[src/rtl/rr_dispatch4.sv]
// rr_dispatch4: 1-to-4 round-robin dispatcher.
// One valid/ready producer feeds four valid/ready consumer lanes. Each lane has
// a one-entry output register, so a stalled consumer only blocks its own lane.
// A circular pointer rotates the starting lane after every accepted item.
module rr_dispatch4 #(
    parameter int DW = 8
) (
    input  logic            clk,
    input  logic            rst_n,
    input  logic            in_valid,
    output logic            in_ready,
    input  logic [DW-1:0]   in_data,
    input  logic [3:0]      lane_en,
    output logic [3:0]      out_valid,
    input  logic [3:0]      out_ready,
    output logic [4*DW-1:0] out_data,
    output logic [1:0]      ptr
);

    logic [3:0]         available;
    logic [3:0]         cand;
    logic [1:0]         target;
    logic               accept;
    logic [3:0][DW-1:0] slot;

    // A lane can take an item if it is empty or its current item leaves this cycle.
    always_comb begin
        available = ~out_valid | out_ready;
        cand      = lane_en & available;
        in_ready  = |cand;
        accept    = in_valid & in_ready;
    end

    // Pick the first candidate lane, searching circularly upward from ptr.
    always_comb begin
        logic       found;
        logic [1:0] idx;
        found  = 1'b0;
        target = ptr;
        idx    = ptr;
        for (int k = 0; k < 4; k++) begin
            idx = ptr + k[1:0];
            if (!found && cand[idx]) begin
                found  = 1'b1;
                target = idx;
            end
        end
    end

    // Lane registers: refill takes priority over drain, so a same-cycle
    // drain+refill keeps the lane valid with the new item and no bubble.
    always_ff @(posedge clk or negedge rst_n) begin
        if (!rst_n) begin
            out_valid <= 4'b0000;
            slot      <= '0;
        end else begin
            for (int i = 0; i < 4; i++) begin
                if (accept && (target == i[1:0])) begin
                    out_valid[i] <= 1'b1;
                    slot[i]      <= in_data;
                end else if (out_ready[i]) begin
                    out_valid[i] <= 1'b0;
                end
            end
        end
    end

    // Pointer moves past the lane just served; it holds on idle and drain-only cycles.
    always_ff @(posedge clk or negedge rst_n) begin
        if (!rst_n) begin
            ptr <= 2'd0;
        end else if (accept) begin
            ptr <= target + 2'd1;
        end
    end

    assign out_data = slot;

endmodule

[config.mk]
export PLATFORM = ihp-sg13g2
export DESIGN_NAME = rr_dispatch4
export DESIGN_NICKNAME = d
export VERILOG_FILES = /design/src/rtl/rr_dispatch4.sv
export SDC_FILE = /design/constraint.sdc
export NUM_CORES = 1
export LEC_CHECK = 0
export ABC_AREA = 1
export BUFFER_PORTS_ARGS = -buffer_cell sg13g2_buf_2
export CORE_MARGIN = 20
export CORE_UTILIZATION = 48
export DETAILED_ROUTE_END_ITERATION = 12
export GPL_ROUTABILITY_DRIVEN = 0
export PLACE_DENSITY = 0.78
export SLEW_MARGIN = 20
export SYNTH_ARGS = -nofsm -noshare
export SYNTH_HDL_FRONTEND = slang
export SYNTH_SLANG_ARGS = --single-unit
[constraint.sdc]
create_clock -name clk -period 1.45 [get_ports clk]
set_input_delay 0.0725 -clock clk [delete_from_list [all_inputs] [get_ports clk]]
set_output_delay 0.0725 -clock clk [all_outputs]
set_load 0.03 [all_outputs]
==> results of run 1 <==
synth_stat cells:
library cell / count / area [sq um]
a21oi_1: 2 / 18.1
buf_16: 1 / 45.4
buf_2: 3 / 27.2
buf_4: 1 / 14.5
buf_8: 2 / 47.2
dfrbpq_1: 38 / 1860
inv_1: 5 / 27.2
inv_2: 2 / 14.5
inv_4: 1 / 10.9
nand2_1: 98 / 711
nand2_2: 9 / 98.0
nand3_1: 56 / 508
nand4_1: 1 / 10.9
nor2_1: 1 / 7.26
nor2_2: 4 / 43.5
nor2b_1: 1 / 9.07
nor2b_2: 1 / 12.7
xnor2_1: 1 / 14.5
state kept, by name, indices dropped and copies added (netlist names):
signal / count
out_valid: 4
out_data: 32
ptr: 2
power groups by stage:
stage | clock network (W) | registers, W | logic [W]
after CTS | 0.000519 | 0.00232 | 0.00275
after global placement | 0 | 0.00232 | 0.00261
after global routing | 0.000556 | 0.00238 | 0.00367
after floorplan | 0 | 0.00272 | 0.00142
after detailed placement | 0 | 0.00233 | 0.00268
final | 0.000516 | 0.00235 | 0.00342
through the flow:
step	worst slack [ns]	hold WS, ns	util	setup TNS [ns]
after global placement	-0.00295	0.276	0.614	-0.00295
after detailed placement	-0.0650	0.281	0.614	-0.656
final	-0.0747	0.0514	0.698	-1.03
after floorplan	0.00318	0.170	-	0
after global routing	-0.230	0.0420	0.698	-6.14
after CTS	-0.0150	0.0436	0.648	-0.0492
worst register-to-register path: stages (launching register included):
cell and delay [ns]:
dfrbpq_2 0.24, xnor2_1 0.18, buf_1 0.13, nand2_2 0.06, nand2_2 0.06, nand3_1 0.10, nand2_1 0.07, nand2_2 0.05
nand3_1 0.06, buf_2 0.10, nand3_1 0.14, buf_4 0.15, nand2_1 0.05, nand2_1 0.04
routing by layer:
layer	global-route usage	vias to the layer above
Metal2	0.190	845
Metal4	0	0
Metal3	0.100	41
Metal5	0	-
Metal1	-	975
logic make-up after synthesis:
family | count (synthesis) | synth area share
AOI/OAI and AO/OA | 2 | 0.00521
xor gates and xnor gates | 1 | 0.00417
buffers and inverters | 15 | 0.0537
DFF | 38 | 0.535
and+or+nand+nor | 171 | 0.402
repair_timing:
action	4_1_cts	5_1_grt
setup endpoints to repair	28	37
hold buffers	0	0
setup buffers	3	10
resized for setup	7	64
endpoints found under the hold margin	0	0
pin swaps	2	18
path summary, 6_finish.rpt:
kind                              from            to  slack, ns  cells after the start
max                             ptr[0]   out_data[2]      -0.07                     13
min                         in_data[6]   out_data[6]       0.05                      3
max reg2reg                     ptr[0]   out_data[2]      -0.07                     13
min reg2reg                out_data[9]   out_data[9]       0.29                      2
max in group asynchronous        rst_n  out_data[22]       0.96                      3
min in group asynchronous        rst_n  out_data[28]       0.06                      1
area by class of cell:
| class | instances | area [sq um] | area share |
|---|---|---|---|
| clock buffers | 14 | 167 | 0.0355 |
| inverters | 8 | 52.6 | 0.0112 |
| flip-flops and latches | 38 | 1870 | 0.396 |
| multi-input cells | 174 | 1620 | 0.345 |
| repair buffers | 95 | 987 | 0.210 |
| clock inverters | 2 | 10.9 | 0.00231 |
==> summary by stage, run 1 <==
Status
The flow ran to the end, but the final reports show violations. The checks that failed: negative setup slack.

Layout
In the layout the commonest cells are 62 x buf_2, 59 x nand2_2, 56 x nand3_1. The final instance area is 0.00471 sq mm. The antenna diode instance count is 0. The layout overhead on the synthesized area is 35.2%. For this run, the post-layout net count is 345. Fill cells in the final layout number 330. After the flow finishes, the layout carries non-filler instances totaling 331. The fraction of final layout cells with drive strength greater than 1 is 0.468. The most common cell after layout, fill and taps aside is buf_2.

Floorplanning
The tap cell count is 0. The effective utilization at floorplan is 0.516. The total die area is between 0.015 and 0.02 sq mm.

The total core area is 0.00674 sq mm. The initialized floorplan defines 21 standard-cell rows. Measured along the x axis, the die boundary spans 125 um. The boundary pin count is 58.

The die height is 125 um.

Clock network
The CTS sink count is 38. The clock transition time at the flip-flop clock pins of the worst setup and hold paths is roughly 0.040 ns. The CTS H-tree depth is 3. The cell at the root of the clock tree is buf_4. At the later pin of the worst-skew pair, clock insertion delay measures 0.23 ns. The CTS tree is built. The maximum root-to-sink buffer count is 2.

Buffers inserted during clock tree synthesis total 9.

STA
The number of max-fanout violations in the final report is 0. The count of pins over their slew limit was 0. The worst clock skew on the final layout is 0.00629 ns. The least setup slack across all paths after layout is -0.0747 ns.

The slew at the pin with the worst max-slew slack is approximately 0.22 ns. The hold violation count in the final report came to 0. The post-layout minimum cycle time is around 1.5 ns. Setup repair after global routing could not meet its margin everywhere. The maximum frequency from static timing analysis is 656 MHz. The count of endpoints failing setup in the final report is 35. In the finished design, the share of the clock period the worst path needs comes to 1.05.

In this run the tightest slew margin relative to its limit is 0.912.

Yosys
The count of different cell masters after synthesis is 18. In this run the cell area of the synthesized design comes to ~0.0035 sq mm. The post-synthesis net count is roughly 250. The share of the Yosys chip area taken by registers is 0.535.

In this run, synthesis produced a sequential element count of 38. The gate count after technology mapping is 227. A synthesized cell averages 15.3 sq um. The Yosys warning count is 1.

Route
The routed layout has roughly 1900 vias. In the routed layout, each cell is associated on average with a via count of ~5.6. The number of routed nets with antenna violations is 0. The Metal2 wire length is 4.62 mm. The highest layer touched by signal routing is Metal4. After detailed routing, the Metal4 layer carries roughly 230 um of wire. The first routing iteration left 122 violations. After detailed routing, the Metal3 layer carries 3.35 mm of wire. The pre-antenna-repair detailed-routing pass consisted of 4 iterations. After detailed routing, the average wire length per cell comes to 24.8 um. The DRC violation count after routing is 0.

For this block, the routed nets add up to approximately 8 mm of wire.

Place
The number of placed instances, taps included, is 303. The standard cell area after detailed placement is slightly above 0.004 sq mm. The HPWL after detailed placement is 6.02 mm. The number of port buffers is 57.

Critical path
The critical path in this run is classified as reg2reg. Together, buffers and inverters on the worst path number 3. The nature of the critical path startpoint is a flip-flop. The arrival time reported for the critical path endpoint is ~1.6 ns. The highest net fanout along the worst path is 7. On the critical path the largest part of the delay comes from simple AND/OR/NAND/NOR gates.

The stage delay of the slowest cell on the critical path is around 0.24 ns. Walking the worst path, the cells encountered are xnor2_1, buf_1, nand2_2, nand2_2, nand3_1, nand2_1, nand2_2, nand3_1, buf_2, nand3_1, buf_4, nand2_1, nand2_1. The critical path capture point type is a flip-flop.

At the worst endpoint, the required time is 1.57 ns. The slowest stage of the critical path belongs to the cell dfrbpq_2.

Power and ir drop
The leakage power is 162 nW. The share of total power dissipated in the clock network is 0.082. In this run the power spent charging and discharging nets is about 0.0024 W. The power density normalized to cell area is around 1300 mW/mm^2.

The cell-internal power is 0.00388 W. The combinational share of power is 0.544. The sequential share of power is 0.374. The maximum ir drop on the vdd rail is 11.9 mV. The power consumption is 0.00628 W. The switching share of power is 0.383.

Global route
Entering global routing, the biggest net connects 9 pins. In the global route stage, overall resource usage came out at 0.0697. The global-route wire length before repair is 12.0 mm. The total congestion overflow is 0. The initial antenna violation count was 0. The number of global-route vias before repair is 1835.

Job
Across the run, the number of max-cap violations was 0.

Worst hold path
The type of the most critical hold path is in2reg.
No activity file was read; power rests on OpenSTA's default activity.
==> run 2, diff against run 1 <==
TNS_END_PERCENT = 50   (was default)
==> run 2 against run 1 <==
The flow still finishes with violations (negative setup slack). Combinational power shrank 5%. Cell area down 1.1%. First-iteration DRC count shrank 4.9%. Fmax rose by 3.2%.
==> summary by stage, run 2 (synthesis results as in run 1) <==
Critical path
The data required time at the worst endpoint came to 1.56 ns (about the same). The highest net fanout along the worst path came to 7 (unchanged). The critical path capture point type is a flip-flop. The arrival time reported for the critical path endpoint is 1.59 ns (-0.05 ns). The worst setup path is launched from a flip-flop. The worst setup path is of the reg2reg kind.

Power and ir drop
The combinational share of power is 0.533 (-0.011). The leakage power is 163 nW (+0.66%). The proportion of power drawn by the clock network is 0.084 (+0.002). The power density normalized to cell area is 1310 mW/mm^2 (-1.6%). The switching share of power is 0.383 (+0.000640).

The cell-internal power came to 0.00377 W (-2.8%). The sequential share of power is 0.383 (+0.009). The power spent charging and discharging nets was 0.00234 W (-2.5%). The maximum ir drop on the vdd rail was 29.8 mV (+150%).

Floorplanning
The boundary pin count is 58 (unchanged). The row count is 21 (unchanged). The overall die width is 125 um (unchanged).

The total core area is 0.00674 sq mm (unchanged). The tap cell count came to 0 (unchanged). The effective utilization at floorplan came to 0.516 (unchanged).

The die height is 125 um (unchanged). The total die area is 0.0157 sq mm (unchanged).

Place
The number of port buffers is 57 (unchanged). The count of placed standard cells including taps is 303 (unchanged). The detailed-placement wirelength estimate is 6.02 mm (unchanged).

STA
The worst slew margin relative to its limit came to 0.911 (-0.00102). The post-layout minimum cycle time is 1.48 ns (-0.0474 ns). Setup repair after global routing could not meet its margin everywhere. The count of pins over their slew limit is 0 (unchanged).

The post-route fraction of the period consumed by the critical path is 1.02 (-0.0327). The worst clock skew on the final layout is 0.00523 ns (-0.00106 ns). The count of endpoints failing setup in the final report is 31 (-11%). The worst hold slack after final layout is 0.0527 ns (+0.00129 ns).

The number of max-fanout violations in the final report is 0 (unchanged). The maximum frequency from static timing analysis came to 677 MHz (+3.2%). The hold violation count in the final report is 0 (unchanged). The least setup slack across all paths after layout is -0.0273 ns (+0.0474 ns). The slew at the pin with the worst max-slew slack is 0.224 ns (+0.00256 ns).

Status
The final reports fail on negative setup slack. The run finished, with violations left.

Clock network
The CTS sink count is 38 (unchanged). The clock transition time at the flip-flop clock pins of the worst setup and hold paths was 0.04 ns (about the same). TritonCTS built the clock tree. The maximum root-to-sink buffer count is 2 (unchanged). The clock latency on the worst-skew pair is 0.23 ns (about the same). The number of buffers inserted during clock tree synthesis was 9 (unchanged). The CTS H-tree depth is 3 (unchanged). The post-cts hold buffer count came to 0 (unchanged). In this run the clock root is driven by a buf_4.

Route
The total length of routed wires is 8.02 mm (-2.1%). The Metal2 wire length came to 4.46 mm (-3.4%). The topmost layer with routed signal wires is Metal4. The violation count after the first detailed-route iteration was 116 (-4.9%). The total vias in the final route is 1857 (-0.21%). The routed wire length per instance is 24.2 um (-2.1%). The DRC violation count after routing is 0 (unchanged).

The number of routed nets with antenna violations came to 0 (unchanged). The total length of routed Metal4 wires is 264 um (+16%). The Metal3 wire length is 3.30 mm (-1.6%). The first-pass detailed-route iteration total is 4 (unchanged). The vias per cell was 5.61 (-0.21%).

Global route
The initial antenna violation count is 0 (unchanged). The total congestion overflow is 0 (unchanged). The global-route usage over all layers came to 0.0697 (unchanged). The global-route wire length before repair was 12.0 mm (unchanged).

The maximum number of pins on one net before global-route repair was 9 (unchanged). The number of global-route vias before repair was 1835 (unchanged).

Layout
The most common cell after layout, fill and taps aside is buf_2. The fraction of final layout cells with drive strength greater than 1 is 0.444 (-0.0242). Relative to the synthesized area, the layout overhead comes to 33.7%. The number of nets at the end of the flow is 345 (unchanged).

The flip-flop count of the largest register, all copies and words added is 32 (unchanged). The final cell count without fillers is 331 (unchanged). The library cells used most frequently in the layout, excluding fill and tap cells, are 63 x buf_2, 56 x nand2_1, 56 x nand3_1.

The antenna diode instance count came to 0 (unchanged).

Job
The max-capacitance violation count is 0 (unchanged).

Worst hold path
In this run the worst hold path is classified as in2reg.
## run 2: cell types whose count changed in the layout (fill, tap and decap cells not counted)
cell     previous run  this run
buf_2              62        63
buf_4              12        13
buf_8              10         8
nand2_1            48        56
nand2_2            59        51
## run 2: through the flow
stage           util  setup slack [ns]  setup TNS (ns)  area (sq um)  total power, W
2_1_floorplan      -           0.00318               0          3490         0.00413
3_3_place_gp   0.614          -0.00295        -0.00295          4140         0.00493
3_5_place_dp   0.614           -0.0650          -0.656          4140         0.00501
4_1_cts        0.648           -0.0150         -0.0492          4370         0.00559
5_1_grt        0.690            -0.192           -5.86          4650         0.00645
6_report       0.690           -0.0273          -0.575          4650         0.00611
## run 2: final cells by class
| cell class | count | area (sq um) |
|---|---|---|
| fillers | 339 | 2090 |
| clock inverters | 2 | 10.9 |
| clock buffers | 14 | 167 |
| repair buffers | 95 | 963 |
| multi-input cells | 174 | 1590 |
| flip-flops and latches | 38 | 1870 |
| inverters | 8 | 52.6 |
## run 2: worst max-delay path: stages, from the launching register on
cell and delay [ns]:
dfrbpq_2 0.24, xnor2_1 0.18, buf_1 0.13, nand2_2 0.06
nand2_2 0.06, nand3_1 0.10, nand3_1 0.07, nand3_1 0.12
buf_2 0.11, nand3_1 0.06, buf_4 0.15, nand2_1 0.06
nand2_1 0.03
## run 2: final timing paths
path	to	slack, ns	depth (start not counted)	start
setup / recovery	out_data[7]	-0.03	12	ptr[0]
hold / removal	out_data[4]	0.05	3	in_data[4]
setup reg to reg	out_data[7]	-0.03	12	ptr[0]
hold reg to reg	out_data[21]	0.29	2	out_data[21]
max in group asynchronous	out_data[17]	0.96	3	rst_n
min in group asynchronous	out_data[28]	0.06	1	rst_n
## run 2: power groups by stage
stage	clock network [W]	logic, W	registers (W)
after detailed placement	0	0.00268	0.00233
after floorplan	0	0.00142	0.00272
final	0.000513	0.00326	0.00234
after CTS	0.000519	0.00275	0.00232
after global routing	0.000555	0.00352	0.00237
after global placement	0	0.00261	0.00232
## run 2: what timing repair did
item,in CTS,in global routing
setup buffers,3,10
pin swaps,2,18
endpoints found under the setup margin,28,37
gates resized for setup,7,54
## run 2: layer usage
layer	global-route usage	up-vias
Metal5	0	-
Metal4	0	0
Metal3	0.100	53
Metal2	0.190	828
Metal1	-	976
==> run 3, diff against run 2 <==
==> constraint.sdc (replaced) <==
create_clock -name clk -period 1.45 [get_ports clk]
set_input_delay 0.145 -clock clk [delete_from_list [all_inputs] [get_ports clk]]
set_output_delay 0.145 -clock clk [all_outputs]
set_load 0.03 [all_outputs]
==> run 3 against run 2 <==
The flow still finishes with violations (negative setup slack). Count of clock-buffer cells in the layout is 5 lower. Sequential power about the same. Via count is 4.5% lower. Non-clock buffer count up 2. Critical endpoint is now out_data[1].
==> summary by stage, run 3 (synthesis results as in run 1) <==
Critical path
The arrival time reported for the critical path endpoint is 1.59 ns (about the same). The reg-to-reg setup timing slack came to -0.03 ns (about the same). The data required time at the worst endpoint is 1.56 ns (about the same). In this design, the critical path's most frequently occurring cell is nand3_1. Traced cell by cell, the critical path runs through nand3_1, nand2_1, nand2_2, nand2_2, nand3_1, nand3_1, nand3_1, buf_2, nand3_1, buf_4, nand2_1, nand2_1. The worst setup path is launched from a flip-flop. The stage delay of the slowest cell on the critical path is 0.25 ns (about the same).

The slowest cell on the critical path is dfrbpq_2. The critical path capture point type is a flip-flop. The highest net fanout along the worst path is 8 (+1). The critical path is of the reg2reg type.

Layout
The library cell used most frequently in the layout, excluding fill and tap cells, is nand2_1. Compared with the post-synthesis result, the final layout area differs by 29.5%. The number of nets at the end of the flow is 347 (+0.58%). The antenna diode instance count is 0 (unchanged).

The core occupancy in the finished layout is 0.669 (-0.0215). Leaving out fill and tap cells, the most frequent cells in the layout are 85 x nand2_1, 62 x buf_2, 56 x nand3_1. The fraction of final layout cells with drive strength greater than 1 is 0.357 (-0.0874). The flip-flop count of the largest register, all copies and words added came to 32 (unchanged). The final instance area is 0.00451 sq mm (-3.1%).

Global route
The maximum number of pins on one net before global-route repair came to 9 (unchanged). The initial antenna violation count is 0 (unchanged). The global-route usage over all layers came to 0.0680 (-0.00169).

The global-route wire length before repair came to 11.8 mm (-1.4%). The total congestion overflow is 0 (unchanged). The number of global-route vias before repair was 1848 (+0.71%).

Floorplanning
The row count is 21 (unchanged). The tap cell count is 0 (unchanged). The die height is 125 um (unchanged). The overall die width came to 125 um (unchanged). The boundary pin count came to 58 (unchanged).

The total die area was 0.0157 sq mm (unchanged). The total core area is 0.00674 sq mm (unchanged). The effective utilization at floorplan is 0.516 (unchanged).

Power and ir drop
The leakage power is 167 nW (+2.3%). The power density normalized to cell area is 1280 mW/mm^2 (-2.1%). The maximum ir drop on the vdd rail came to 9.45 mV (-68%). The power consumption is 0.00579 W (-5.2%).

Worst hold path
The path class of the tightest hold or removal check is in2reg.

Route
The Metal2 wire length was 4.39 mm (-1.7%). The Metal3 wire length was 3.18 mm (-3.6%). The routed wire length per instance is 23.3 um (-4.1%).

The DRC violation count after routing came to 0 (unchanged). The total length of routed wires is 7.63 mm (-4.9%). The first-pass detailed-route iteration total came to 4 (unchanged).

The number of routed nets with antenna violations is 0 (unchanged). The vias per cell is 5.41 (-3.6%). The topmost layer with routed signal wires is Metal4. The total length of routed Metal4 wires was 60 um (-77%). The violation count after the first detailed-route iteration is 71 (-39%). The total vias in the final route is 1774 (-4.5%).

STA
The least setup slack across all paths after layout is -0.0297 ns (-0.00235 ns). The worst slew margin relative to its limit was 0.912 (+0.00109). The number of max-fanout violations in the final report came to 0 (unchanged).

The count of endpoints failing setup in the final report is 26 (-16%). The post-route fraction of the period consumed by the critical path is 1.02 (+0.00162). The count of pins over their slew limit came to 0 (unchanged). The hold violation count in the final report is 0 (unchanged). The slew at the pin with the worst max-slew slack is 0.221 ns (-0.00273 ns). The post-layout minimum cycle time is 1.48 ns (+0.00235 ns). Setup repair after global routing could not meet its margin everywhere. The maximum frequency from static timing analysis is 676 MHz (-0.16%). The worst clock skew on the final layout is 0.00350 ns (-0.00173 ns).

Clock network
The clock transition time at the flip-flop clock pins of the worst setup and hold paths is 0.04 ns (about the same). The CTS H-tree depth is 3 (unchanged). The maximum root-to-sink buffer count is 2 (unchanged).

The clock latency on the worst-skew pair is 0.23 ns (about the same). The CTS sink count is 38 (unchanged). The tree is rooted in a buf_4. The number of buffers inserted during clock tree synthesis is 9 (unchanged). The CTS tree is built. The post-cts hold buffer count is 0 (unchanged).

Place
The number of port buffers is 57 (unchanged). The standard cell area after detailed placement is 0.00423 sq mm (+2.1%). The post-placement setup slack is -0.0605 ns (+0.00453 ns). The detailed-placement wirelength estimate is 5.96 mm (-0.95%).

Job
The max-capacitance violation count is 0 (unchanged).

Status
The final reports fail on negative setup slack. The run finished, with violations left.
run 3: cell types whose count changed in the layout (fill, tap and decap cells not counted), sizes merged:
cell | previous run | this run
buf | 109 | 106
run 3: metal layers:
metal,track usage,vias up
Metal5,0,-
Metal4,0,0
Metal3,0.102,19
Metal2,0.180,783
Metal1,-,972
run 3: power breakdown:
part           switching (W)  total, W  internal (W)
Clock               0.000235  0.000466      0.000231
Combinational        0.00177   0.00301       0.00124
Sequential          0.000185   0.00232       0.00213
run 3: layout make-up:
type	count	area [sq um]
fillers	354	2240
flip-flops and latches	38	1870
multi-input cells	174	1480
repair buffers	97	965
clock buffers	9	131
inverters	8	52.6
clock inverters	2	10.9
run 3: what timing repair did:
action,in CTS,in global routing
resized for setup,3,14
setup buffers,3,7
setup endpoints to repair,17,37
pin swaps,2,7
run 3: path summary, 6_finish.rpt:
check | cells after the start | startpoint | end
setup / recovery | 12 | ptr[0] | out_data[1]
hold / removal | 3 | in_data[2] | out_data[18]
setup reg to reg | 12 | ptr[0] | out_data[1]
hold reg to reg | 2 | out_data[5] | out_data[5]
max in group asynchronous | 3 | rst_n | out_data[21]
min in group asynchronous | 1 | rst_n | out_data[0]
run 3: through the flow:
| step | hold WS [ns] | setup TNS (ns) | instances |
|---|---|---|---|
| after floorplan | 0.242 | 0 | 227 |
| after global placement | 0.274 | -0.463 | 307 |
| after detailed placement | 0.279 | -0.522 | 307 |
| after CTS | 0.115 | 0 | 321 |
| after global routing | 0.118 | -4.42 | 328 |
| final | 0.120 | -0.405 | 328 |
run 3: worst max-delay path: cells and delay by family, from the launching register on:
family	cells	cell delay [ns]
buffers and inverters	2	0.26
DFF	1	0.25
and+or+nand+nor	10	0.85
